`src/rtl/train_sequencer.sv`:
```
// Train trip controller: walks accelerate/cruise/brake/doors/dwell and hands durations to the Timer stage.
// Optional DOOR_RETRY_LIMIT_EN adds a door reopen counter and a latched FAULT state.
module train_sequencer #(
    parameter logic [18:0] T_ACCEL = 19'd200000,
    parameter logic [18:0] T_DECEL = 19'd150000,
    parameter logic [18:0] T_DOOR  = 19'd50000,
    parameter logic [18:0] T_DWELL = 19'd300000
`ifdef DOOR_RETRY_LIMIT_EN
    ,
    parameter int MAX_RETRY = 3
`endif
) (
    input  logic        clk,
    input  logic        rst,
    input  logic        start,
    input  logic        station_sensor,
    input  logic        door_obstruct,
    input  logic        emergency,
    input  logic        timer_done,
    output logic [18:0] t,
    output logic [3:0]  present_state,
    output logic        motor_en,
    output logic        brake,
    output logic        door_open,
    output logic        alarm
);

    // state      | meaning
    // IDLE       | stopped at station, waiting for start
    // ACCEL      | traction on for T_ACCEL
    // CRUISE     | traction on until station_sensor
    // DECEL      | braking for T_DECEL
    // DOOR_OPEN  | doors travelling open for T_DOOR
    // DWELL      | doors open for T_DWELL
    // DOOR_CLOSE | doors travelling closed for T_DOOR, reopen on obstruction
    // EMERG      | emergency stop until emergency drops
    // FAULT      | too many reopens, left only by rst
    typedef enum logic [3:0] {
        IDLE       = 4'd0,
        ACCEL      = 4'd1,
        CRUISE     = 4'd2,
        DECEL      = 4'd3,
        DOOR_OPEN  = 4'd4,
        DWELL      = 4'd5,
        DOOR_CLOSE = 4'd6,
        EMERG      = 4'd7,
        FAULT      = 4'd8
    } state_t;

    state_t     state;
    state_t     nxt;
    logic       reopen;
    logic       entered;
    logic       exp_ok;
    logic       pending;
    logic [1:0] guard;
`ifdef DOOR_RETRY_LIMIT_EN
    logic [1:0] retry;
`endif

    function automatic logic is_load(state_t s);
        return (s == ACCEL) || (s == DECEL) || (s == DOOR_OPEN) ||
               (s == DWELL) || (s == DOOR_CLOSE);
    endfunction

    function automatic logic [18:0] dur_of(state_t s);
        case (s)
            ACCEL:                 return T_ACCEL;
            DECEL:                 return T_DECEL;
            DOOR_OPEN, DOOR_CLOSE: return T_DOOR;
            DWELL:                 return T_DWELL;
            default:               return 19'd0;
        endcase
    endfunction

    assign present_state = state;

    // guard hides timer_done for three cycles after each load so a stale done is not taken as expiry
    always_comb begin
        exp_ok = timer_done && (guard == 2'd0);
        nxt    = state;
        reopen = 1'b0;
        if (emergency && (state != IDLE) && (state != EMERG) && (state != FAULT)) begin
            nxt = EMERG;
        end else begin
            case (state)
                IDLE:      if (start)          nxt = ACCEL;
                ACCEL:     if (exp_ok)         nxt = CRUISE;
                CRUISE:    if (station_sensor) nxt = DECEL;
                DECEL:     if (exp_ok)         nxt = DOOR_OPEN;
                DOOR_OPEN: if (exp_ok)         nxt = DWELL;
                DWELL:     if (exp_ok)         nxt = DOOR_CLOSE;
                DOOR_CLOSE: begin
                    if (door_obstruct) begin
`ifdef DOOR_RETRY_LIMIT_EN
                        if (retry == 2'(MAX_RETRY)) begin
                            nxt = FAULT;
                        end else begin
                            nxt    = DOOR_OPEN;
                            reopen = 1'b1;
                        end
`else
                        nxt    = DOOR_OPEN;
                        reopen = 1'b1;
`endif
                    end else if (exp_ok) begin
                        nxt = IDLE;
                    end
                end
                EMERG:     if (!emergency)     nxt = IDLE;
                default:   nxt = state;
            endcase
        end
        entered = (nxt != state) || reopen;
    end

    always_ff @(posedge clk) begin
        if (rst) begin
            state     <= IDLE;
            t         <= 19'd0;
            guard     <= 2'd0;
            pending   <= 1'b0;
            motor_en  <= 1'b0;
            brake     <= 1'b0;
            door_open <= 1'b0;
            alarm     <= 1'b0;
`ifdef DOOR_RETRY_LIMIT_EN
            retry     <= 2'd0;
`endif
        end else begin
            state <= nxt;
            // two-cycle load: zero on entry, duration one cycle later
            if (entered) begin
                t       <= 19'd0;
                pending <= is_load(nxt);
            end else if (pending) begin
                t       <= dur_of(state);
                pending <= 1'b0;
            end
            if (entered && is_load(nxt)) begin
                guard <= 2'd3;
            end else if (guard != 2'd0) begin
                guard <= guard - 2'd1;
            end
            motor_en  <= (nxt == ACCEL) || (nxt == CRUISE);
            brake     <= !((nxt == ACCEL) || (nxt == CRUISE));
            door_open <= (nxt == DOOR_OPEN) || (nxt == DWELL);
            alarm     <= (nxt == EMERG) || (nxt == FAULT);
`ifdef DOOR_RETRY_LIMIT_EN
            if (reopen) begin
                retry <= retry + 2'd1;
            end else if ((state == DOOR_CLOSE) && (nxt == IDLE)) begin
                retry <= 2'd0;
            end
`endif
        end
    end

endmodule

```
`config.mk`:
```
export PLATFORM = asap7
export DESIGN_NAME = train_sequencer
export DESIGN_NICKNAME = d
export VERILOG_FILES = /design/src/rtl/train_sequencer.sv
export SDC_FILE = /design/constraint.sdc
export NUM_CORES = 1
export LEC_CHECK = 0
export BUFFER_PORTS_ARGS = -buffer_cell BUFx4_ASAP7_75t_R
export CORE_MARGIN = 1.5
export CORE_UTILIZATION = 53
export CORNER = TC
export DETAILED_ROUTE_END_ITERATION = 8
export PLACE_DENSITY = 0.8
export SYNTH_ARGS = -nofsm -noshare
export SYNTH_HDL_FRONTEND = slang
export SYNTH_SLANG_ARGS = --single-unit
```
`constraint.sdc`:
```
# times in ps, capacitances in fF
create_clock -name clk -period 420 [get_ports clk]
set_input_delay 42 -clock clk [delete_from_list [all_inputs] [get_ports clk]]
set_output_delay 42 -clock clk [all_outputs]
set_load 0.5 [all_outputs]
```
== Yosys cells after proc, flatten, opt, wreduce, memory -nomap -nowiden ==
Index checks and enable logic that the tools add are counted.

* Flip-flop bits (word level): 30
* Input bits: 7

* $add $sub $neg: 1
* Equal/unequal tests: 18
* Muxes and demuxes: 17
* Bitwise logic cells: 1
* Reductions and logical operators: 22

{| class="wikitable"
|+ Operators by type and width
! cell !! number
|-
| $pmux W19 S4 || 1
|-
| $mux W4 || 10
|-
| $eq A4 B3 Y1 const B || 8
|-
| $pmux W4 S8 || 1
|-
| $eq A4 B2 Y1 const B || 4
|-
| $eq A4 B1 Y1 const B || 2
|-
| $logic_or A1 B1 Y1 || 8
|-
| $reduce_or A2 Y1 || 3
|-
| $logic_and A1 B1 Y1 || 5
|-
| $eq A4 B4 Y1 const B || 1
|-
| $logic_not A4 Y1 || 1
|-
| $mux W2 || 2
|-
| $ne A4 B3 Y1 const B || 1
|-
| $ne A4 B4 Y1 || 1
|-
| $ne A4 B4 Y1 const B || 1
|-
| $reduce_bool A2 Y1 || 2
|-
| $reduce_bool A4 Y1 || 1
|-
| $mux W1 || 3
|-
| $logic_not A2 Y1 || 1
|-
| $sub A2 B1 Y2 const B || 1
|-
| $logic_not A1 Y1 || 1
|-
| $not A1 Y1 || 1
|}

== Depth between registers and ports, before layout ==
Gate-level depths: netlist (run 1).

* Depth after elaboration: 13
* Mapped depth: 9
* Mapped depth without buffers: 7

== Least setup slack after synthesis (run 1) ==
OpenSTA, ideal clock, no wires.

* Path kind: reg-to-reg
* Start: register state[2], in the netlist present_state[2]
* End: register t[7]
* Arrival time: 310.8 ps
* Data required time: 398.7 ps
* Slack: 87.9 ps
* Stages on the path, launching flop included: 10
* Period minus slack after synthesis: 332.1 ps
* Path through: DFFHQNx1 BUFx16f NAND3x2 AOI211x1 AND4x2 AND2x2 OR4x1 OR4x1 BUFx6f AOI211x1

* Cells in the longest elaborated chain, start to end: 8

{| class="wikitable"
|+ RTL lines
! item !! line !! RTL
|-
| start: declaration || 50 || <nowiki>state_t state;</nowiki>
|-
| start signal: assignment || 131 || <nowiki>state <= nxt;</nowiki>
|-
| branches (longest 8 deep; another with $pmux W4 S8) || n/a ||
|-
| end signal: assignment || 137 || <nowiki>t <= dur_of(state);</nowiki>
|-
| end: declaration || 20 || <nowiki>output logic [18:0] t,</nowiki>
|}

Parallel ways; which one is timed is not known.
A chain may end at the register's enable or synchronous reset.

== Worst setup path in the final report (run 1) ==
* Start: register state[0], in the netlist present_state[0]
* End: register t[7]

The elaborated chain is that of the path after synthesis.

==> metrics.txt, run 1 <==
run status finished, final reports clean; Clk pwr share 0.105; height of the die roughly 8.7 um; r2r worst-path depth 7; Layout Utilization 0.646; Unique masters post-synth 31; setup_tns 0 ps; Hold Path Class input port to flop; Sink Count 18; WL M2 approximately 130 um; Overall Global Routing Usage 0.0530; Leakage Power 17.8 nW; YS warnings 1; num rows 20; Mean Syn Cell Area 0.120 um^2; Slew Limit Fails 0; hold endpoint brake$_SDFF_PP0_; HP Start rst; switching share of power 0.411; CP max FO 13; first-pass GRT wire length 528 um; Least-Margin Pin Slew 117 ps; Routed WL about 330 um; area grow syn2layout 15.1%; Power Density between 10,000 and 15,000 nW/um^2; Final Hold Fails 0; Routability Congestion between 0.4 and 0.5; arrival time at the worst endpoint 416 ps; share of post-route cells with drive strength above 1 0.342; # port buffers 28; grt ovf 0; Core Region 30.6 um^2; reg2reg setup slack about 40 ps; top cell type's share of synthesized area 0.305; most frequent cells in the layout 28 x BUFx4, 18 x DFFHQNx1, 17 x INVx1; Setup Buffers After CTS 0; Max Fclk ~2.6 GHz; Initial Util 0.561; Cell Area, Synth 17.2 um^2; net load switching power 0.111 mW; Synth area leaders DFFHQNx1 31%, NOR2x1 6.6%, OR4x1 5.3%; wire per inst 1.63 um; H-tree Lvls 1; CP Class flop to flop; Inserted Clock Buffers 3; Yosys reg bits 18; Final nets 169; largest net degree at the start of global routing 17; Worst-Skew Late Latency 46 ps; Hold Buf Count CTS 0; Yosys top cell by area DFFHQNx1; CTS resizes 0; startpoint types flop; Final setup viols 0; Die Span X 8.70 um; kind of end point of the critical path flop; crit share post-route 0.905; DRC violations left 0; Root Driver BUFx2; Syn Inst Count around 140; Vias between 1,000 and 1,500; top sig layer M5; Post-DRT Antenna Nets 0; DR WL M4 31 um; Ports 34; number of global-route vias before repair between 1,000 and 1,500; proportion of synthesized chip area in sequential cells 0.305; worst r2r src present_state[0]$_SDFF_PP0_; worst reg2reg path endpoint t[7]$_SDFFE_PP0P_; diode count 0; M3 wire len roughly 160 um; initial DRC count 54; sequential power share 0.348; Avg Vias per Cell 6.26; Slew HR 0.634; RSZ-0062 raised after global routing no; maxcap violations 0; Max Root-Sink Buffers 2; Logic pwr share 0.547; First-pass DRT Iterations 2; crit path time final 380 ps; clock-pin slew on the worst setup and hold paths between 30 and 40 ps; Pint 0.159 mW; commonest non-fill, non-tap cell in the layout BUFx4; detailed placer's ending HPWL 261 um; CTS tree done; Fin Clk Skew 3.36 ps; Critical Path RT 455 ps; worst-case vdd ir drop 0.00669 V; Die Area roughly 76 um^2; worst hold stages 2
==> critical path: stages, from the launching register on <==
cell and delay, ps:
DFFHQNx1 101, NAND2x1 45, OR2x2 29, AND4x2 43, OAI22x1 15, OR4x1 45, OR4x1 66, AOI211x1 23
==> power groups by stage <==
stage,sequential [mW],clock [mW],combinational (mW)
2_1_floorplan,0.0866,0,0.142
3_3_place_gp,0.0961,0,0.146
3_5_place_dp,0.0966,0,0.147
4_1_cts,0.0941,0.0287,0.148
5_1_grt,0.0954,0.0303,0.155
6_report,0.0942,0.0284,0.148
==> sequential cells by signal, summed over array words and instances, names as in the netlist <==
name / cells
t: 7
present_state: 4
door_open: 1
motor_en: 1
brake: 1
guard: 2
pending: 1
alarm: 1
==> metrics by stage <==
step / std cells / setup slack, ps / hold WS [ps] / power, mW / instance area (um^2)
3_3_place_gp: 197 / 49.2 / 59.9 / 0.242 / 19.4
2_1_floorplan: 147 / 87.9 / 57.7 / 0.229 / 17.4
4_1_cts: 201 / 43.7 / 16.1 / 0.270 / 19.8
5_1_grt: 201 / 30.1 / 14.8 / 0.280 / 19.8
3_5_place_dp: 197 / 46.9 / 59.3 / 0.243 / 19.4
6_report: 201 / 39.8 / 15.9 / 0.271 / 19.8
==> cell type report <==
type	instances	area [um^2]
Clock buffer	4	0.335
Fill cell	174	10.8
Tap cell	40	1.17
Timing Repair Buffer	30	3.03
Sequential cell	18	5.25
Inverter	21	1.04
Multi-Input combinational cell	83	8.75
Tie cell	5	0.219
==> per-layer routing <==
| metal | global-route usage | up-vias |
|---|---|---|
| M4 | 0.0218 | 18 |
| M1 | - | 501 |
| M7 | 0 | - |
| M2 | 0.114 | 648 |
| M3 | 0.102 | 92 |
| M6 | 0 | 0 |
| M5 | 0.0206 | 0 |
==> logic make-up after synthesis <==
| group | after synthesis | share of synthesized area |
|---|---|---|
| AO/OA/AOI/OAI | 25 | 0.176 |
| XOR/XNOR | 1 | 0.00933 |
| buffers and inverters | 41 | 0.183 |
| flip-flops | 18 | 0.305 |
| other | 1 | 0.00254 |
| AND/OR/NAND/NOR | 57 | 0.323 |
==> cells in the mapped netlist <==
cell,number
OAI22x1,1
DFFHQNx1,18
AND3x1,7
BUFx4f,2
AOI21x1,1
BUFx4,1
XOR2x2,1
AO32x1,5
AND2x2,7
AOI22x1,1
NAND2x1,7
AOI211x1,5
BUFx6f,4
BUFx2,12
AND5x1,1
OR4x1,9
INVx6,1
OA21x2,5
BUFx16f,1
AND4x2,2
INVx1,17
TIELOx1,1
INVx2,3
AO21x1,6
NOR2x1,13
NAND3x2,1
AO22x1,1
OR3x1,7
OR2x2,1
NAND3x1,1
NOR3x1,1
==> worst max path at each step <==
stage	start	endpoint	slack, ps	cells past startpoint
after global placement	present_state[0]$_SDFF_PP0_	t[7]$_SDFFE_PP0P_	49	7
final	present_state[0]$_SDFF_PP0_	t[7]$_SDFFE_PP0P_	40	7
after detailed placement	present_state[0]$_SDFF_PP0_	t[7]$_SDFFE_PP0P_	47	7
after floorplan	present_state[2]$_SDFF_PP0_	t[7]$_SDFFE_PP0P_	88	9
after global routing	present_state[0]$_SDFF_PP0_	t[7]$_SDFFE_PP0P_	30	7
after CTS	present_state[0]$_SDFF_PP0_	t[7]$_SDFFE_PP0P_	44	7
Note: power is estimated with default switching activity, not from simulation.
==> run 2: changes to the inputs <==
==> constraint.sdc (replaced) <==
# times in ps, capacitances in fF
create_clock -name clk -period 420 [get_ports clk]
set_input_delay 84 -clock clk [delete_from_list [all_inputs] [get_ports clk]]
set_output_delay 84 -clock clk [all_outputs]
set_load 0.5 [all_outputs]
==> run 2 against run 1 <==
Clock skew rose by 0.16 ps. Global-route usage barely moved. Flip-flop and latch count did not move. First-iteration DRC count rose by 3.7%. Wire length fell by 2.4%. Power fell by 0.43%. Die area did not move. Sequential share of layout area did not move. Clock-buffer cell count did not move. Critical path depth did not move. Worst setup slack improved by 1.6 ps. Critical endpoint unchanged. Largest cell class unchanged.
==> metrics.txt, run 2 (same netlist as run 1, synthesis figures left out) <==
setup ws final 41.4 ps (+1.60 ps); Max Fclk 2.64 GHz (+0.42%); CTS tree done; largest net degree at the start of global routing 17 (unchanged); crit share post-route 0.902 (-0.00380); CP Class flop to flop; Final setup viols 0 (unchanged); setup_tns 0 ps (unchanged); run status finished, final reports clean; CP max FO 13 (unchanged); Routed WL 319 um (-2.4%); startpoint types flop; number of global-route vias before repair 1,168 (+3.0%); Overall Global Routing Usage 0.0528 (-0.000209); Largest register FFs 7 (unchanged); Leakage Power 17.8 nW (unchanged); Fin Clk Skew 3.52 ps (+0.156 ps); DRC violations left 0 (unchanged); Slew Limit Fails 0 (unchanged); Worst-Skew Late Latency 46 ps (about the same); Setup Buffers After CTS 0 (unchanged); num rows 20 (unchanged); Vias 1,244 (-1.2%); crit path time final 379 ps (-1.60 ps); H-tree Lvls 1 (unchanged); cell breakdown of the critical path INVx2 -> OR4x1 -> AND4x2 -> AND2x2 -> OR4x1 -> OR4x1 -> AOI211x1; dpl ws 45.9 ps (-1.08 ps); RSZ-0062 raised after global routing no; # port buffers 28 (unchanged); Routability Congestion 0.508 (+3.9%); Least-Margin Pin Slew 118 ps (+1.44 ps); Initial Util 0.561 (unchanged); kind of end point of the critical path flop; Top delay family on crit path simple AND/OR/NAND/NOR gates; Crit path depth 7 (unchanged); Power Density 13,600 nW/um^2 (-0.43%); Die Span X 8.70 um (unchanged); Core Region 30.6 um^2 (unchanged); initial DRC count 56 (+3.7%); cell repeated most along the worst path OR4x1; grt ovf 0 (unchanged); Critical Path RT 455 ps (about the same); delay of the slowest cell on the worst path 107 ps (+6 ps); Root Driver BUFx2; Ports 34 (unchanged); Crit-path slowest cell DFFHQNx1; commonest non-fill, non-tap cell in the layout BUFx4; Hold Path Class input port to flop; First-pass DRT Iterations 2 (unchanged); Total Power 0.269 mW (-0.43%); Fin Hold WS 58.2 ps (+42.3 ps); CTS resizes 0 (unchanged); maxcap violations 0 (unchanged); height of the die 8.70 um (unchanged); Biggest register t; Max Root-Sink Buffers 2 (unchanged); Final Hold Fails 0 (unchanged); Die Area 75.6 um^2 (unchanged); r2r worst-path depth 7 (unchanged); Slew HR 0.630 (-0.00451); share of post-route cells with drive strength above 1 0.342 (unchanged); Final nets 169 (unchanged); diode count 0 (unchanged); worst-case vdd ir drop 0.00620 V (-7.4%); first-pass GRT wire length 534 um (+1.1%); wire per inst 1.59 um (-2.4%); most frequent cells in the layout 28 x BUFx4, 18 x DFFHQNx1, 17 x INVx1; Avg Vias per Cell 6.19 (-1.2%); arrival time at the worst endpoint 413 ps (-2 ps); Hold Buf Count CTS 0 (unchanged); area grow syn2layout 15.1% (unchanged); Buf/Inv on CP 1 (+1); Fill cells 183 (+5.2%); worst hold stages 2 (unchanged); Post-DRT Antenna Nets 0 (unchanged); Inserted Clock Buffers 3 (unchanged); clock-pin slew on the worst setup and hold paths 32 ps (about the same); detailed placer's ending HPWL 258 um (-1.0%); Sink Count 18 (unchanged)
==> run 2: cell counts in the layout (fill, tap and decap cells not counted) <==
No cell type changed its count.
==> run 2: final cells by class <==
type                            count  area, um^2  share of cell area
Tap cell                           40        1.17              0.0590
Multi-Input combinational cell     83        8.75               0.442
Sequential cell                    18        5.25               0.265
Tie cell                            5       0.219              0.0111
Clock buffer                        4       0.335              0.0169
Inverter                           21        1.04              0.0523
Timing Repair Buffer               30        3.03               0.153
==> run 2: metrics by stage <==
step,std cells,util,cell area [um^2]
final,201,0.646,19.8
after global routing,201,0.646,19.8
after CTS,201,0.646,19.8
after detailed placement,197,0.635,19.4
after global placement,197,0.635,19.4
after floorplan,147,-,17.4
==> run 2: where the power goes <==
group / internal [mW] / switching, mW / total (mW)
Clock: 0.0117 / 0.0160 / 0.0278
Sequential: 0.0730 / 0.0210 / 0.0940
Combinational: 0.0745 / 0.0731 / 0.148
Total: 0.159 / 0.110 / 0.269
==> run 2: per-layer routing <==
layer / vias to the layer above / track usage / routed length [um]
M3: 77 / 0.0995 / 148
M7: - / 0 / 0
M1: 501 / - / -
M4: 20 / 0.0240 / 33
M2: 646 / 0.110 / 122
M6: 0 / 0 / 0
M5: 0 / 0.0254 / 15
==> run 2: worst paths after layout <==
path                                          end  slack (ps)                         from
worst max-delay path            t[7]$_SDFFE_PP0P_          41  present_state[0]$_SDFF_PP0_
worst min-delay path             brake$_SDFF_PP0_          58                          rst
worst max register to register  t[7]$_SDFFE_PP0P_          41  present_state[0]$_SDFF_PP0_
worst min register to register  t[7]$_SDFFE_PP0P_          59            t[7]$_SDFFE_PP0P_
==> run 3: changes to the inputs <==
Settings changed: CORE_MARGIN 1.5 to unset.
==> run 3 against run 2 <==
First-iteration DRC count shrank 55%. Final area shrank 0.15%. Via count shrank 1.2%. Worst setup slack gained 6.0 ps. Clock power shrank 21%. Hold slack gained 1.6 ps. Utilization grew 0.53 points. Final cell count is the same. Maximum frequency grew 1.6%. Largest cell class unchanged.
==> metrics.txt, run 3 (same netlist as run 1, synthesis figures left out) <==
Routed WL 303 um (-5.0%); Least-Margin Pin Slew 103 ps (-15.3 ps); Biggest register t; DRC violations left 0 (unchanged); # port buffers 28 (unchanged); Hold Path Class flop to flop; Logic pwr share 0.565 (+0.017); clock-pin slew on the worst setup and hold paths 29 ps (-3 ps); Critical Path RT 453 ps (about the same); Clk pwr share 0.083 (-0.020); Power Density 13,400 nW/um^2 (-1.6%); worst r2r src present_state[2]$_SDFF_PP0_; Routability Congestion 0.488 (-3.9%); Final Hold Fails 0 (unchanged); Initial Util 0.567 (+0.00541); initial DRC count 25 (-55%); CP Class flop to flop; Total Power 0.265 mW (-1.7%); Overall Global Routing Usage 0.0652 (+0.0123); Max Fclk 2.68 GHz (+1.6%); startpoint types flop; Vias 1,229 (-1.2%); Ports 34 (unchanged); Final setup viols 0 (unchanged); final cell count without fillers 201 (unchanged); Pint 0.156 mW (-1.9%); maxcap violations 0 (unchanged); Fin Clk Skew 3.08 ps (-0.440 ps); share of post-route cells with drive strength above 1 0.342 (unchanged); dpl ws 52.7 ps (+6.89 ps); First-pass DRT Iterations 3 (+1); switching share of power 0.410 (+0.00101); most frequent cells in the layout 28 x BUFx4, 18 x DFFHQNx1, 17 x INVx1; Sink Count 18 (unchanged); Max Root-Sink Buffers 2 (unchanged); Root Driver BUFx2; arrival time at the worst endpoint 406 ps (-7 ps); CTS resizes 0 (unchanged); grt ovf 0 (unchanged); sequential power share 0.351 (+0.002); Core Region 30.3 um^2 (-0.95%); Setup Buffers After CTS 0 (unchanged); worst reg2reg path endpoint t[7]$_SDFFE_PP0P_; commonest non-fill, non-tap cell in the layout BUFx4; Die Span X 7.70 um (-12%); Worst-Skew Late Latency 44 ps (about the same); Final nets 170 (+0.59%); CTS tree done; CP max FO 9 (-4); setup ws final 47.4 ps (+6.04 ps); r2r worst-path depth 7 (unchanged); height of the die 7.70 um (-12%); Avg Vias per Cell 6.11 (-1.2%); Hold Buf Count CTS 0 (unchanged); diode count 0 (unchanged); Leakage Power 17.8 nW (about the same); largest net degree at the start of global routing 17 (unchanged); Post-DRT Antenna Nets 0 (unchanged); num rows 20 (unchanged); crit share post-route 0.887 (-0.0144); Slew HR 0.678 (+0.0479); Inserted Clock Buffers 3 (unchanged); number of global-route vias before repair 1,200 (+2.7%); detailed placer's ending HPWL 247 um (-4.4%); worst hold stages 1 (-1); Placed Instances 198 (+0.51%); run status finished, final reports clean; crit path time final 373 ps (-6.04 ps); wire per inst 1.51 um (-5.0%); Largest register FFs 7 (unchanged); H-tree Lvls 1 (unchanged); HP Start t[7]$_SDFFE_PP0P_; reg2reg setup slack 47 ps (+6 ps); first-pass GRT wire length 500 um (-6.4%); worst-case vdd ir drop 0.00615 V (-0.83%); RSZ-0062 raised after global routing no; setup_tns 0 ps (unchanged); Die Area 59.2 um^2 (-22%); kind of end point of the critical path flop; area grow syn2layout 14.9%; hold endpoint t[7]$_SDFFE_PP0P_; Slew Limit Fails 0 (unchanged); net load switching power 0.109 mW (-1.5%)
[run 3: routing by layer]
layer  wire length [um]  part of all wire  GRT usage
M2                  110              0.36      0.127
M3                  145              0.48      0.136
M4                   35              0.12     0.0261
M5                   13             0.043     0.0274
M6                    0                 0          0
M7                    0                 0          0
[run 3: layout make-up]
type / instances / area (um^2)
multi-input combinational: 83 / 8.75
timing repair buffer: 31 / 3.12
tie: 5 / 0.219
sequential: 18 / 5.25
tap: 40 / 1.17
inverter: 21 / 1.04
fill: 185 / 10.6
clock buffer: 3 / 0.219
[run 3: worst max-delay path, stage by stage, from the launching register on]
cell and delay (ps):
DFFHQNx1 98, INVx2 32, OR4x1 48, AO22x1 30, AO32x1 37, AND3x1 23
OR4x1 66, AOI211x1 23
[run 3: power by group through the flow]
stage | logic (mW) | clock network (mW) | registers, mW
3_5_place_dp | 0.149 | 0 | 0.0955
6_report | 0.150 | 0.0220 | 0.0931
3_3_place_gp | 0.148 | 0 | 0.0949
2_1_floorplan | 0.142 | 0 | 0.0866
4_1_cts | 0.150 | 0.0225 | 0.0930
5_1_grt | 0.157 | 0.0239 | 0.0942
[run 3: how the worst max path moves through the flow]
| stage | start | end | cells after the start |
|---|---|---|---|
| floorplan | present_state[2]$_SDFF_PP0_ | t[7]$_SDFFE_PP0P_ | 9 |
| global placement | present_state[2]$_SDFF_PP0_ | t[7]$_SDFFE_PP0P_ | 7 |
| detailed placement | present_state[2]$_SDFF_PP0_ | t[7]$_SDFFE_PP0P_ | 7 |
| CTS | present_state[2]$_SDFF_PP0_ | t[7]$_SDFFE_PP0P_ | 7 |
| global route | present_state[2]$_SDFF_PP0_ | t[7]$_SDFFE_PP0P_ | 7 |
| finish | present_state[2]$_SDFF_PP0_ | t[7]$_SDFFE_PP0P_ | 7 |
[run 3: stage by stage]
stage	instance area [um^2]	utilization	hold slack [ps]
after floorplan	17.4	-	57.7
after global placement	19.5	0.644	60.0
after detailed placement	19.5	0.644	59.3
after CTS	19.8	0.651	59.5
after global routing	19.8	0.651	58.8
final	19.8	0.651	59.7
